$ cat config.mk
export PLATFORM = ihp-sg13g2
export DESIGN_NAME = config_source_arbiter
export DESIGN_NICKNAME = d
export VERILOG_FILES = /design/src/rtl/cfg_arb_pkg.sv /design/src/rtl/cfg_word_packer.sv /design/src/rtl/config_source_arbiter.sv
export SDC_FILE = /design/constraint.sdc
export NUM_CORES = 1
export LEC_CHECK = 0
export BUFFER_PORTS_ARGS = -buffer_cell sg13g2_buf_2
export CELL_PAD_IN_SITES_DETAIL_PLACEMENT = 1
export CELL_PAD_IN_SITES_GLOBAL_PLACEMENT = 1
export CORE_MARGIN = 17
export CORE_UTILIZATION = 30
export CTS_CLUSTER_SIZE = 8
export DETAILED_ROUTE_END_ITERATION = 12
export GPL_ROUTABILITY_DRIVEN = 0
export PLACE_DENSITY_LB_ADDON = 0.25
export SKIP_LAST_GASP = 1
export SYNTH_ARGS = -nofsm -noshare
export SYNTH_HDL_FRONTEND = slang
export SYNTH_SLANG_ARGS = --single-unit
export TNS_END_PERCENT = 20
$ cat constraint.sdc
create_clock -name clk -period 1.2 [get_ports clk]
set_input_delay 0.18 -clock clk [delete_from_list [all_inputs] [get_ports clk]]
set_output_delay 0.18 -clock clk [all_outputs]
set_load 0.02 [all_outputs]
$ cat src/rtl/cfg_arb_pkg.sv
// ============================================================================
// Module   : cfg_arb_pkg
// Brief    : Shared types and constants for the config source arbiter.
// Revision : 1.0 - initial release
// ============================================================================
`default_nettype none

package cfg_arb_pkg;

  typedef enum logic [1:0] {
    IDLE    = 2'd0,
    SESSION = 2'd1,
    FLUSH   = 2'd2
  } arb_state_e;

  localparam logic OWNER_UART = 1'b0;
  localparam logic OWNER_USB  = 1'b1;

  localparam int BYTES_PER_WORD = 4;
  localparam int CNT_W          = $clog2(BYTES_PER_WORD);
  localparam logic [CNT_W-1:0] LAST_SLOT = CNT_W'(BYTES_PER_WORD - 1);

  // Slot 0 is the most significant byte of the config word.
  function automatic logic [31:0] place_byte(input logic [7:0] b, input logic [CNT_W-1:0] slot);
    place_byte = {b, 24'h000000} >> (8 * slot);
  endfunction

endpackage

`default_nettype wire

$ cat src/rtl/cfg_word_packer.sv
// ============================================================================
// Module   : cfg_word_packer
// Brief    : Packs accepted bytes into 32-bit words and holds the output word
//            until the consumer handshakes it.
// Revision : 1.0 - initial release
// ============================================================================
`default_nettype none

module cfg_word_packer
  import cfg_arb_pkg::*;
(
  input  logic             clk,
  input  logic             reset,
  input  logic             byte_valid,
  input  logic [7:0]       byte_data,
  input  logic             byte_last,
  input  logic             flush,
  input  logic             word_ready,
  output logic [CNT_W-1:0] byte_cnt,
  output logic             word_valid,
  output logic [31:0]      word_data,
  output logic             word_last
);

  logic [CNT_W-1:0] r_cnt;
  logic [31:0]      r_pack;
  logic             r_word_valid;
  logic [31:0]      r_word_data;
  logic             r_word_last;
  logic [31:0]      w_packed;
  logic             w_full;

  assign w_packed = r_pack | place_byte(byte_data, r_cnt);
  assign w_full   = (r_cnt == LAST_SLOT);

  always_ff @(posedge clk) begin
    if (reset) begin
      r_cnt        <= '0;
      r_pack       <= '0;
      r_word_valid <= 1'b0;
      r_word_data  <= '0;
      r_word_last  <= 1'b0;
    end else begin
      if (r_word_valid && word_ready) begin
        r_word_valid <= 1'b0;
        r_word_data  <= '0;
        r_word_last  <= 1'b0;
      end
      // A last byte ends the word early; unfilled low slots stay zero.
      if (byte_valid) begin
        if (w_full || byte_last) begin
          r_word_valid <= 1'b1;
          r_word_data  <= w_packed;
          r_word_last  <= byte_last;
          r_cnt        <= '0;
          r_pack       <= '0;
        end else begin
          r_pack <= w_packed;
          r_cnt  <= r_cnt + 1'b1;
        end
      end else if (flush) begin
        r_word_valid <= 1'b1;
        r_word_data  <= r_pack;
        r_word_last  <= 1'b1;
        r_cnt        <= '0;
        r_pack       <= '0;
      end
    end
  end

  assign byte_cnt   = r_cnt;
  assign word_valid = r_word_valid;
  assign word_data  = r_word_data;
  assign word_last  = r_word_last;

endmodule

`default_nettype wire

$ cat src/rtl/config_source_arbiter.sv
// ============================================================================
// Module   : config_source_arbiter
// Brief    : Grants UART or USB DFU a whole bitstream session and packs its
//            bytes into config words. Idle timeout enabled by CFG_ARB_TIMEOUT_EN.
// Revision : 1.0 - initial release
// ============================================================================
`default_nettype none

module config_source_arbiter
  import cfg_arb_pkg::*;
#(
  parameter int PRIO_USB       = 1,
  parameter int TIMEOUT_CYCLES = 1250000,
  parameter int TIMEOUT_W      = 21
) (
  input  logic        clk,
  input  logic        reset,
  input  logic        uart_valid_i,
  input  logic [7:0]  uart_data_i,
  input  logic        uart_last_i,
  output logic        uart_ready_o,
  input  logic        usb_valid_i,
  input  logic [7:0]  usb_data_i,
  input  logic        usb_last_i,
  output logic        usb_ready_o,
  output logic        word_valid_o,
  output logic [31:0] word_data_o,
  output logic        word_last_o,
  input  logic        word_ready_i,
  output logic        active_o,
  output logic        owner_o,
  output logic        timeout_o
);

  arb_state_e       r_state;
  arb_state_e       w_next;
  logic             r_owner;
  logic             w_owner_valid;
  logic [7:0]       w_owner_data;
  logic             w_owner_last;
  logic             w_byte_ready;
  logic             w_accept;
  logic             w_word_hs;
  logic             w_grant_usb;
  logic             w_timeout_fire;
  logic             w_flush;
  logic [CNT_W-1:0] w_byte_cnt;

  assign w_owner_valid = (r_owner == OWNER_USB) ? usb_valid_i : uart_valid_i;
  assign w_owner_data  = (r_owner == OWNER_USB) ? usb_data_i  : uart_data_i;
  assign w_owner_last  = (r_owner == OWNER_USB) ? usb_last_i  : uart_last_i;

  assign w_byte_ready = (r_state == SESSION) && !word_valid_o;
  assign w_accept     = w_byte_ready && w_owner_valid;
  assign w_word_hs    = word_valid_o && word_ready_i;
  assign w_grant_usb  = usb_valid_i && (!uart_valid_i || (PRIO_USB != 0));
  assign w_flush      = w_timeout_fire && (w_byte_cnt != '0);

  assign uart_ready_o = w_byte_ready && (r_owner == OWNER_UART);
  assign usb_ready_o  = w_byte_ready && (r_owner == OWNER_USB);
  assign active_o     = (r_state != IDLE);
  assign owner_o      = r_owner;

  always_comb begin
    w_next = r_state;
    case (r_state)
      IDLE: begin
        if (uart_valid_i || usb_valid_i) w_next = SESSION;
      end
      SESSION: begin
        if (w_accept && w_owner_last && (w_byte_cnt != LAST_SLOT)) begin
          w_next = FLUSH;
        end else if (w_word_hs && word_last_o) begin
          w_next = IDLE;
        end else if (w_timeout_fire) begin
          w_next = (w_byte_cnt != '0) ? FLUSH : IDLE;
        end
      end
      FLUSH: begin
        if (w_word_hs) w_next = IDLE;
      end
      default: w_next = IDLE;
    endcase
  end

  always_ff @(posedge clk) begin
    if (reset) begin
      r_state <= IDLE;
      r_owner <= OWNER_UART;
    end else begin
      r_state <= w_next;
      if ((r_state == IDLE) && (uart_valid_i || usb_valid_i)) begin
        r_owner <= w_grant_usb ? OWNER_USB : OWNER_UART;
      end
    end
  end

`ifdef CFG_ARB_TIMEOUT_EN
  localparam logic [TIMEOUT_W-1:0] c_tmo_max = TIMEOUT_W'(TIMEOUT_CYCLES - 1);

  logic [TIMEOUT_W-1:0] r_tmo_cnt;
  logic                 r_timeout;

  // Waiting on the consumer is not source idleness, so the count holds then.
  assign w_timeout_fire = (r_state == SESSION) && !word_valid_o && !w_accept &&
                          (r_tmo_cnt == c_tmo_max);

  always_ff @(posedge clk) begin
    if (reset) begin
      r_tmo_cnt <= '0;
      r_timeout <= 1'b0;
    end else begin
      r_timeout <= w_timeout_fire;
      if ((r_state != SESSION) || w_accept || w_timeout_fire) begin
        r_tmo_cnt <= '0;
      end else if (!word_valid_o) begin
        r_tmo_cnt <= r_tmo_cnt + 1'b1;
      end
    end
  end

  assign timeout_o = r_timeout;
`else
  assign w_timeout_fire = 1'b0;
  // Timeout parameters are kept referenced so both builds share one interface.
  assign timeout_o = 1'b0 & (TIMEOUT_CYCLES > TIMEOUT_W);
`endif

  cfg_word_packer u_packer (
    .clk        (clk),
    .reset      (reset),
    .byte_valid (w_accept),
    .byte_data  (w_owner_data),
    .byte_last  (w_owner_last),
    .flush      (w_flush),
    .word_ready (word_ready_i),
    .byte_cnt   (w_byte_cnt),
    .word_valid (word_valid_o),
    .word_data  (word_data_o),
    .word_last  (word_last_o)
  );

endmodule

`default_nettype wire
==> impl_metrics.csv, run 1 <==
group,metric,value,unit
run_status,status,"finished with violations",
run_status,violations,"fanout limit",
cells_and_area,fin_util,0.4178,
placement,portBuffers,60,
global_routing,grt_max_degree,17,
worst_setup_path,r2r-end,"u_packer.word_data[17]",
worst_setup_path,crit_path_start_kind,"register",
cells_and_area,diodes,0,
synthesis,ys_types,29,
synthesis,synth_compound_area_frac,0.1936,
synthesis,synth_comb_area_leader,"compound AO/OA/AOI/OAI gates",
synthesis,synth_xor_area_frac,0,
sta,setup_violations,0,
worst_setup_path,reg2reg_depth,6,
worst_setup_path,worstSetupPathType,"reg2reg",
sta,post-route-period-util,0.9509,
routing,metal2_length,9364,um
clocking,cts_buffers,17,
clocking,cts.clk_slew.worst_paths,0.03,ns
worst_setup_path,startpoint,"u_packer.byte_cnt[0]",
cells_and_area,nets,605,
min_path,min_from,"usb_valid_i",
clocking,clk_latency,0.30,ns
worst_setup_path,cpMaxStageDelayCell,"dfrbpq_1",
floorplan,core,0.02117,mm^2
power_and_ir_drop,vdd_drop_max,12.76,mV
cells_and_area,final_cells,589,
clocking,cts_max_level,4,
floorplan,ios,62,
routing,drt-total-wl,16540,um
synthesis,yosysWarnings,1,
sta,period_needed,1.141,ns
worst_setup_path,cp_max_fo,8,
synthesis,seq_area_frac_synth,0.5309,
synthesis,ys_ff_latch,71,
worst_setup_path,reg2reg_from,"u_packer.byte_cnt[0]",
routing,drt_iter0_markers,133,
floorplan,die_h,181.8,um
clocking,clockRootBuffer,"buf_8",
floorplan,die_w,181.8,um
cells_and_area,fillCellCount,1511,
global_routing,track_usage,0.06994,
worst_setup_path,crit_end,"u_packer.word_data[17]",
synthesis,synth_area_per_cell,16.97,um^2
sta,hold_ws,0.1163,ns
placement,dp.cells,560,
cells_and_area,design_area,0.008843,mm^2
clocking,clock-sinks,71,
synthesis,synthesis.area,0.006552,mm^2
sta,max_freq,876.4,MHz
cells_and_area,area_delta_synth_final,34.98,%
routing,drt_first_pass_iters,4,
worst_setup_path,max_stage_delay,0.21,ns
cells_and_area,regArea,0.003482,mm^2
min_path,hp-class,"in2reg",
cells_and_area,layout_commonest_cell,"buf_2",
sta,worst_clock_skew,0.009201,ns
placement,postPlaceCellArea,0.007967,mm^2
worst_setup_path,worst_ep_arrival_time,1.31,ns
min_path,hold_depth,3,
global_routing,grt_pass1_vias,3658,
sta,max_slew_margin,0.9097,
global_routing,grt_pass1_wl,25960,um
routing,route.metal4.wl,47,um
cells_and_area,multi_input_area,0.002700,mm^2
routing,via_per_inst,5.535,
flow_run,cap_violations,0,
floorplan,tapCellCount,0,
synthesis,synth_mux_area_frac,0.02797,
routing,drc_errors,0,
sta,drv_fanout,1,
synthesis,yosys.area_share.simple,0.1897,
cells_and_area,mostFrequentLayoutCells,"buf_2, tiehi, dfrbpq_1",
sta,hold_violations,0,
floorplan,rows,38,
global_routing,antenna_found_initial,0,
sta,grt_setup_unrepaired,"yes",
worst_setup_path,reg2reg_slack,0.06,ns
synthesis,syn_inst,386,
worst_setup_path,path_cells,"buf_1, nor2b_2, buf_2, a21o_1, nand3_1, a21oi_1",
worst_setup_path,worstPathRequired,1.37,ns
clocking,clockBufferDepth,2,
sta,fin_setup_tns,0,ns
sta,worst_pin_slew,0.2263,ns
global_routing,grt_overflow,0,
floorplan,initial_core_util,0.3095,
placement,place_hpwl,13010,um
synthesis,synthFlopType,"dfrbpq_1",
cells_and_area,drive_gt1_frac,0.2003,
routing,wl_metal3,7123,um
routing,ant_nets,0,
worst_setup_path,end_kind,"register",
clocking,cts_tree,"built",
routing,vias,3260,
power_and_ir_drop,pwr_density_cell,768.7,mW/mm^2
floorplan,die-area,0.03304,mm^2
sta,drv_slew,0,
power_and_ir_drop,leakage,765.2,nW
routing,wire_per_inst,28.07,um
critical path: cells and delay by family (launching register included):
kind,cells,cell delay (ns)
and+or+nand+nor,2,0.26
AOI/OAI and AO/OA,2,0.25
DFF,1,0.21
buffers and inverters,2,0.29
cells by family after synthesis:
group	count (synthesis)
buf+inv	40
simple gates	134
flops	71
other cells	2
mux	10
compound gates	129
where the power goes:
group	total, mW	switching (mW)	internal [mW]
Combinational	0.617	0.371	0.246
Clock	2.88	0.862	2.01
Sequential	3.30	0.0235	3.28
Total	6.80	1.26	5.54
repair_timing:
item	4_1_cts	5_1_grt
setup buffers	0	3
setup endpoints to repair	3	34
gates resized for setup	1	16
hold buffers	0	0
pin swaps	0	5
hold endpoints to repair	0	0
per-layer routing:
metal	vias up	part of all wire	GRT usage
Metal5	-	0	0
Metal4	0	0.0028	0
Metal3	16	0.43	0.1104
Metal2	1504	0.57	0.1770
Metal1	1740	-	-
registers in the layout (all words and copies together) (netlist names):
register and flops:
u_packer.word_valid 1, owner_o 1, r_state 2, u_packer.word_last 1
u_packer.byte_cnt 2, u_packer.word_data 32, u_packer.r_pack 32
Yosys cell counts (2+ instances only):
master | instances | area [um^2]
dfrbpq_1 | 71 | 3478
a21oi_1 | 66 | 598.8
nor2_1 | 37 | 268.5
o21ai_1 | 35 | 317.5
and2_1 | 33 | 299.4
nand3_1 | 28 | 254.0
a21o_1 | 26 | 330.2
buf_1 | 15 | 108.9
buf_2 | 13 | 117.9
mux2_1 | 9 | 163.3
inv_1 | 7 | 38.10
nand3b_1 | 7 | 88.91
and4_1 | 4 | 58.06
nand2_1 | 4 | 29.03
nor3_1 | 4 | 36.29
buf_8 | 3 | 70.76
nand4_1 | 3 | 32.66
nor2b_2 | 3 | 38.10
nor3_2 | 3 | 48.99
a22oi_1 | 2 | 21.70
and3_1 | 2 | 25.40
buf_4 | 2 | 29.03
nor2_2 | 2 | 21.77
or2_1 | 2 | 18.14
metrics by stage:
step	setup WS, ns	power, mW
2_1_floorplan	0.1012	3.678
3_3_place_gp	-0.02312	3.911
3_5_place_dp	-0.02505	3.917
4_1_cts	-0.01316	6.811
5_1_grt	-0.01996	7.006
6_report	0.05897	6.798
worst min-delay path by stage:
stage / slack [ns] / end
final: 0.12 / owner_o
after global placement: 0.27 / u_packer.r_pack[21]
after floorplan: 0.25 / u_packer.r_pack[6]
after CTS: 0.1 / owner_o
after global routing: 0.12 / owner_o
after detailed placement: 0.27 / u_packer.r_pack[6]
area by class of cell:
class,count,share of cell area
multi-input combinational,273,0.3053
clock buffer,17,0.08474
timing repair buffer,140,0.1473
tie,72,0.05909
clock inverter,9,0.005540
sequential,71,0.3937
inverter,7,0.004309
Power figures use the tool's default switching activity.
==> run 2, diff against run 1 <==
BUFFER_PORTS_ARGS = default   (was -buffer_cell sg13g2_buf_2)
DONT_BUFFER_PORTS = 1   (was default)
GPL_TIMING_DRIVEN = 1   (was default)
clock period = 1.02 ns   (was 1.2 ns; I/O delays follow)
==> run 2 against run 1 <==
- the run ends with hold timing, fanout limit, setup timing unresolved
- die area unchanged
- power up 19%
- sequential share of layout area up 0.069 points
- cell area down 0.23%
- maximum frequency up 4.7%
- worst setup slack worse by 0.13 ns
- register-to-register slack worse by 0.13 ns
- clock-buffer cell count unchanged
- critical path depth unchanged
- sequential power up 18%
- largest power group unchanged
==> impl_metrics.csv, run 2 (synthesis gave the netlist of run 1 again) <==
group,metric,value,unit
run_status,status,"finished with violations",
run_status,violations,"hold timing, fanout limit, setup timing",
routing,ant_nets,0,
worst_setup_path,crit_path_start_kind,"register",
sta,post-route-period-util,1.068,
sta,worst_clock_skew,0.004989,ns
min_path,holdPathEnd,"u_packer.word_data[2]",
cells_and_area,multi_input_area,0.002738,mm^2
global_routing,grt_pass1_wl,23750,um
clocking,cts.clk_slew.worst_paths,0.03,ns
worst_setup_path,reg2reg_depth,6,
clocking,clockRootBuffer,"buf_8",
sta,max_freq,917.7,MHz
cells_and_area,fin_util,0.4169,
worst_setup_path,worst_ep_arrival_time,1.26,ns
clocking,cts_tree,"built",
cells_and_area,diodes,0,
worst_setup_path,reg2reg_from,"owner_o",
worst_setup_path,worstSetupPathType,"reg2reg",
floorplan,core,0.02117,mm^2
floorplan,ios,62,
worst_setup_path,reg2reg_slack,-0.07,ns
placement,dp_slack,-0.09938,ns
placement,portBuffers,0,
floorplan,rows,38,
placement,postPlaceCellArea,0.007796,mm^2
cells_and_area,nets,556,
global_routing,antenna_found_initial,0,
sta,hold_violations,36,
clocking,clk_latency,0.30,ns
power_and_ir_drop,leakage,783.2,nW
routing,drt_first_pass_iters,4,
routing,vias,3087,
worst_setup_path,worstPathRequired,1.19,ns
clocking,cts_buffers,17,
cells_and_area,layout_commonest_cell,"tiehi",
routing,drc_errors,0,
worst_setup_path,end_kind,"register",
floorplan,die-area,0.03304,mm^2
min_path,hp-class,"in2reg",
cells_and_area,regArea,0.003480,mm^2
global_routing,grt_max_degree,39,
worst_setup_path,r2r-end,"u_packer.word_data[17]",
cells_and_area,design_area,0.008823,mm^2
sta,drv_fanout,1,
sta,drv_slew,0,
flow_run,cap_violations,0,
routing,drt-total-wl,15060,um
clocking,clockBufferDepth,2,
routing,drt_iter0_markers,121,
worst_setup_path,cp_max_fo,8,
global_routing,grt_overflow,0,
sta,period_needed,1.090,ns
placement,place_hpwl,11500,um
cells_and_area,mostFrequentLayoutCells,"tiehi, dfrbpq_1, a21oi_1",
cells_and_area,area_delta_synth_final,34.67,%
min_path,hold_depth,1,
clocking,clock-sinks,71,
sta,max_slew_margin,0.9319,
floorplan,die_w,181.8,um
floorplan,tapCellCount,0,
sta,hold_ws,-0.08559,ns
min_path,min_from,"reset",
routing,via_per_inst,5.717,
floorplan,initial_core_util,0.3095,
floorplan,die_h,181.8,um
sta,setup_ws,-0.06972,ns
global_routing,track_usage,0.06421,
routing,wire_per_inst,27.88,um
cells_and_area,fillCellCount,1463,
cells_and_area,drive_gt1_frac,0.1667,
sta,setup_violations,70,
clocking,cts_max_level,4,
global_routing,grt_pass1_vias,3433,
sta,grt_setup_unrepaired,"yes",
power_and_ir_drop,pwr_density_cell,914.6,mW/mm^2
power_and_ir_drop,vdd_drop_max,15.14,mV
sta,worst_pin_slew,0.1708,ns
run 2: cell count changes in the layout (fill, tap and decap cells not counted), moves of 3 or more:
cell,previous run,this run
buf_2,75,13
buf_8,8,24
buf_1,53,42
buf_4,5,10
mux2_1,7,2
mux2_2,3,8
buf_16,16,19
run 2: through the flow:
step           hold WS, ns  TNS, ns  cells  power, mW
5_1_grt            -0.1065   -7.567    540      8.339
4_1_cts           -0.08611   -3.640    536      8.103
2_1_floorplan       0.2490        0    456      4.328
3_5_place_dp        0.2250   -3.857    505      4.654
6_report          -0.08559   -2.236    540      8.070
3_3_place_gp        0.2238   -1.912    505      4.643
run 2: what timing repair did:
item | in CTS | in global routing
gates resized for setup | 18 | 11
pin swaps | 9 | 10
endpoints found under the hold margin | 36 | 36
endpoints found under the setup margin | 71 | 74
setup buffers | 5 | 4
run 2: metal layers:
metal | up-vias | share of wire | wire [um] | GRT usage
Metal1 | 1644 | - | - | -
Metal2 | 1425 | 0.56 | 8424 | 0.1605
Metal3 | 18 | 0.44 | 6588 | 0.1029
Metal4 | 0 | 0.0027 | 41 | 0
Metal5 | - | 0 | 0 | 0
run 2: worst max-delay path: stages, from the launching register on:
cell and delay (ns):
dfrbpq_2 0.22, mux2_2 0.18, and3_2 0.18, buf_16 0.10, buf_2 0.09, nand3_1 0.12, a21oi_1 0.09
run 2: cell type report:
| type | instances | area share |
|---|---|---|
| Sequential cell | 71 | 0.3944 |
| Multi-Input combinational cell | 273 | 0.3103 |
| Timing Repair Buffer | 91 | 0.1413 |
| Clock buffer | 17 | 0.08493 |
| Tie cell | 72 | 0.05922 |
| Clock inverter | 9 | 0.005552 |
| Inverter | 7 | 0.004318 |
run 2: worst max-delay path by stage:
stage,startpoint,endpoint,cells past startpoint
floorplan,r_state[0],u_packer.r_pack[10],7
global placement,owner_o,u_packer.word_data[18],5
detailed placement,owner_o,r_state[0],5
CTS,owner_o,u_packer.word_data[4],6
global route,owner_o,u_packer.word_data[17],6
finish,owner_o,u_packer.word_data[17],6
run 2: report_power, final:
part,internal (mW),switching [mW],total [mW]
clock,2.37,1.00,3.37
sequential,3.86,0.0406,3.90
combinational,0.385,0.412,0.797
==> run 3, diff against run 2 <==
REMOVE_ABC_BUFFERS = 1   (was default)
SLEW_MARGIN = 25   (was default)
==> run 3 against run 2 <==
- the run still ends with hold timing, fanout limit, setup timing unresolved
- worst setup slack lost 0.012 ns
- hold slack lost 0.0013 ns
- power grew 0.68%
- critical path depth grew 1
- combinational power grew 8.0%
- largest cell class unchanged
- clock-buffer cell count is the same
- routed wire length grew 3.3%
- via count grew 1.4%
- clock skew shrank 0.0026 ns
- register-to-register slack is essentially flat
- sequential share of layout area shrank 0.96 points
- critical endpoint is now u_packer.r_pack[14]
- sequential power is essentially flat
==> impl_metrics.csv, run 3 (synthesis gave the netlist of run 1 again) <==
group,metric,value,unit
cells_and_area,nets,571,
global_routing,grt_max_degree,39,
cells_and_area,drive_gt1_frac,0.1838,
clocking,clockRootBuffer,"buf_8",
floorplan,die_w,181.8,um
sta,setup_ws,-0.08168,ns
sta,hold_violations,37,
routing,drt-total-wl,15550,um
cells_and_area,layout_commonest_cell,"tiehi",
worst_setup_path,max_stage_delay,0.20,ns
sta,worst_pin_slew,0.1733,ns
floorplan,core,0.02117,mm^2
floorplan,die-area,0.03304,mm^2
sta,max_slew_margin,0.9309,
floorplan,die_h,181.8,um
cells_and_area,diodes,0,
power_and_ir_drop,pwr_density_cell,898.5,mW/mm^2
routing,wl_metal3,6834,um
sta,drv_slew,0,
routing,metal2_length,8655,um
routing,wire_per_inst,28.01,um
routing,drt_iter0_markers,90,
floorplan,ios,62,
worst_setup_path,startpoint,"owner_o",
worst_setup_path,cp_max_fo,7,
worst_setup_path,crit_path_start_kind,"register",
global_routing,grt_overflow,0,
min_path,min_from,"reset",
worst_setup_path,crit_family,"buffers and inverters",
sta,drv_fanout,1,
routing,drc_errors,0,
clocking,cts_max_level,4,
worst_setup_path,cpMaxStageDelayCell,"dfrbpq_2",
sta,grt_setup_unrepaired,"yes",
worst_setup_path,crit_buf_inv,3,
clocking,clockBufferDepth,2,
sta,hold_ws,-0.08693,ns
placement,portBuffers,0,
worst_setup_path,reg2reg_from,"owner_o",
sta,period_needed,1.102,ns
global_routing,grt_pass1_vias,3510,
clocking,cts_tree,"built",
run_status,violations,"hold timing, fanout limit, setup timing",
global_routing,grt_pass1_wl,24370,um
floorplan,rows,38,
worst_setup_path,path_cells,"mux2_2, nand3_1, buf_1, o21ai_1, buf_8, buf_16, nor2_1",
worst_setup_path,worst_ep_arrival_time,1.28,ns
cells_and_area,final_cells,555,
routing,drt_first_pass_iters,4,
clocking,clk_latency,0.30,ns
power_and_ir_drop,leakage,777.1,nW
routing,vias,3130,
global_routing,antenna_found_initial,0,
placement,place_hpwl,11430,um
sta,setup_violations,56,
power_and_ir_drop,total_power,8.125,mW
sta,post-route-period-util,1.080,
floorplan,initial_core_util,0.3095,
cells_and_area,mostFrequentLayoutCells,"tiehi, dfrbpq_1, a21oi_1",
floorplan,tapCellCount,0,
sta,max_freq,907.7,MHz
routing,route.metal4.wl,57,um
sta,worst_clock_skew,0.002436,ns
global_routing,track_usage,0.06696,
clocking,cts.clk_slew.worst_paths,0.03,ns
flow_run,cap_violations,0,
routing,ant_nets,0,
routing,via_per_inst,5.640,
run_status,status,"finished with violations",
worst_setup_path,end_kind,"register",
placement,dp.cells,513,
worst_setup_path,worstPathRequired,1.20,ns
clocking,clock-sinks,71,
cells_and_area,area_delta_synth_final,38.02,%
min_path,hp-class,"in2reg",
clocking,cts_buffers,17,
power_and_ir_drop,vdd_drop_max,27.54,mV
worst_setup_path,worstSetupPathType,"reg2reg",
## run 3: changes by cell type in the layout (fill, tap and decap cells not counted), sizes merged
cell  delta
buf     +15
## run 3: worst register-to-register path: stages (launching register included)
cell	delay [ns]
dfrbpq_2	0.20
mux2_2	0.16
nand3_1	0.12
buf_1	0.10
o21ai_1	0.13
buf_8	0.14
buf_16	0.09
nor2_1	0.04
## run 3: timing repair
action | 4_1_cts | 5_1_grt
endpoints found under the hold margin | 36 | 36
endpoints found under the setup margin | 66 | 73
pin swaps | 10 | 21
setup buffers | 10 | 6
gates resized for setup | 28 | 18
## run 3: final timing paths
path	slack, ns	endpoint	cells past startpoint
min reg2reg	0.27	u_packer.r_pack[6]	2
max	-0.08	u_packer.r_pack[14]	7
min	-0.09	u_packer.word_data[3]	1
max reg2reg	-0.08	u_packer.r_pack[14]	7
## run 3: per-layer routing
metal / track usage / part of all wire
Metal5: 0 / 0
Metal4: 0 / 0.0037
Metal3: 0.1076 / 0.44
Metal2: 0.1670 / 0.56
## run 3: report_power, final
| group | total (mW) | internal (mW) | switching [mW] |
|---|---|---|---|
| clock network | 3.37 | 2.37 | 0.998 |
| registers | 3.89 | 3.86 | 0.0368 |
| logic | 0.861 | 0.428 | 0.433 |
## run 3: metrics by stage
stage	setup TNS [ns]	cell area, um^2	setup WS, ns	utilization
floorplan	-84.50	6733	-1.785	-
global placement	-2.310	7824	-0.1357	0.3696
detailed placement	-2.787	7824	-0.1148	0.3696
CTS	-1.176	8838	-0.03978	0.4175
global route	-7.020	9043	-0.1397	0.4272
finish	-2.952	9043	-0.08168	0.4272
## run 3: final cells by class
class | count | area (um^2)
tie | 72 | 522.5
sequential | 71 | 3480
fill | 1449 | 12120
multi-input combinational | 273 | 2763
timing repair buffer | 106 | 1441
clock buffer | 17 | 749.3
clock inverter | 9 | 48.99
inverter | 7 | 38.10
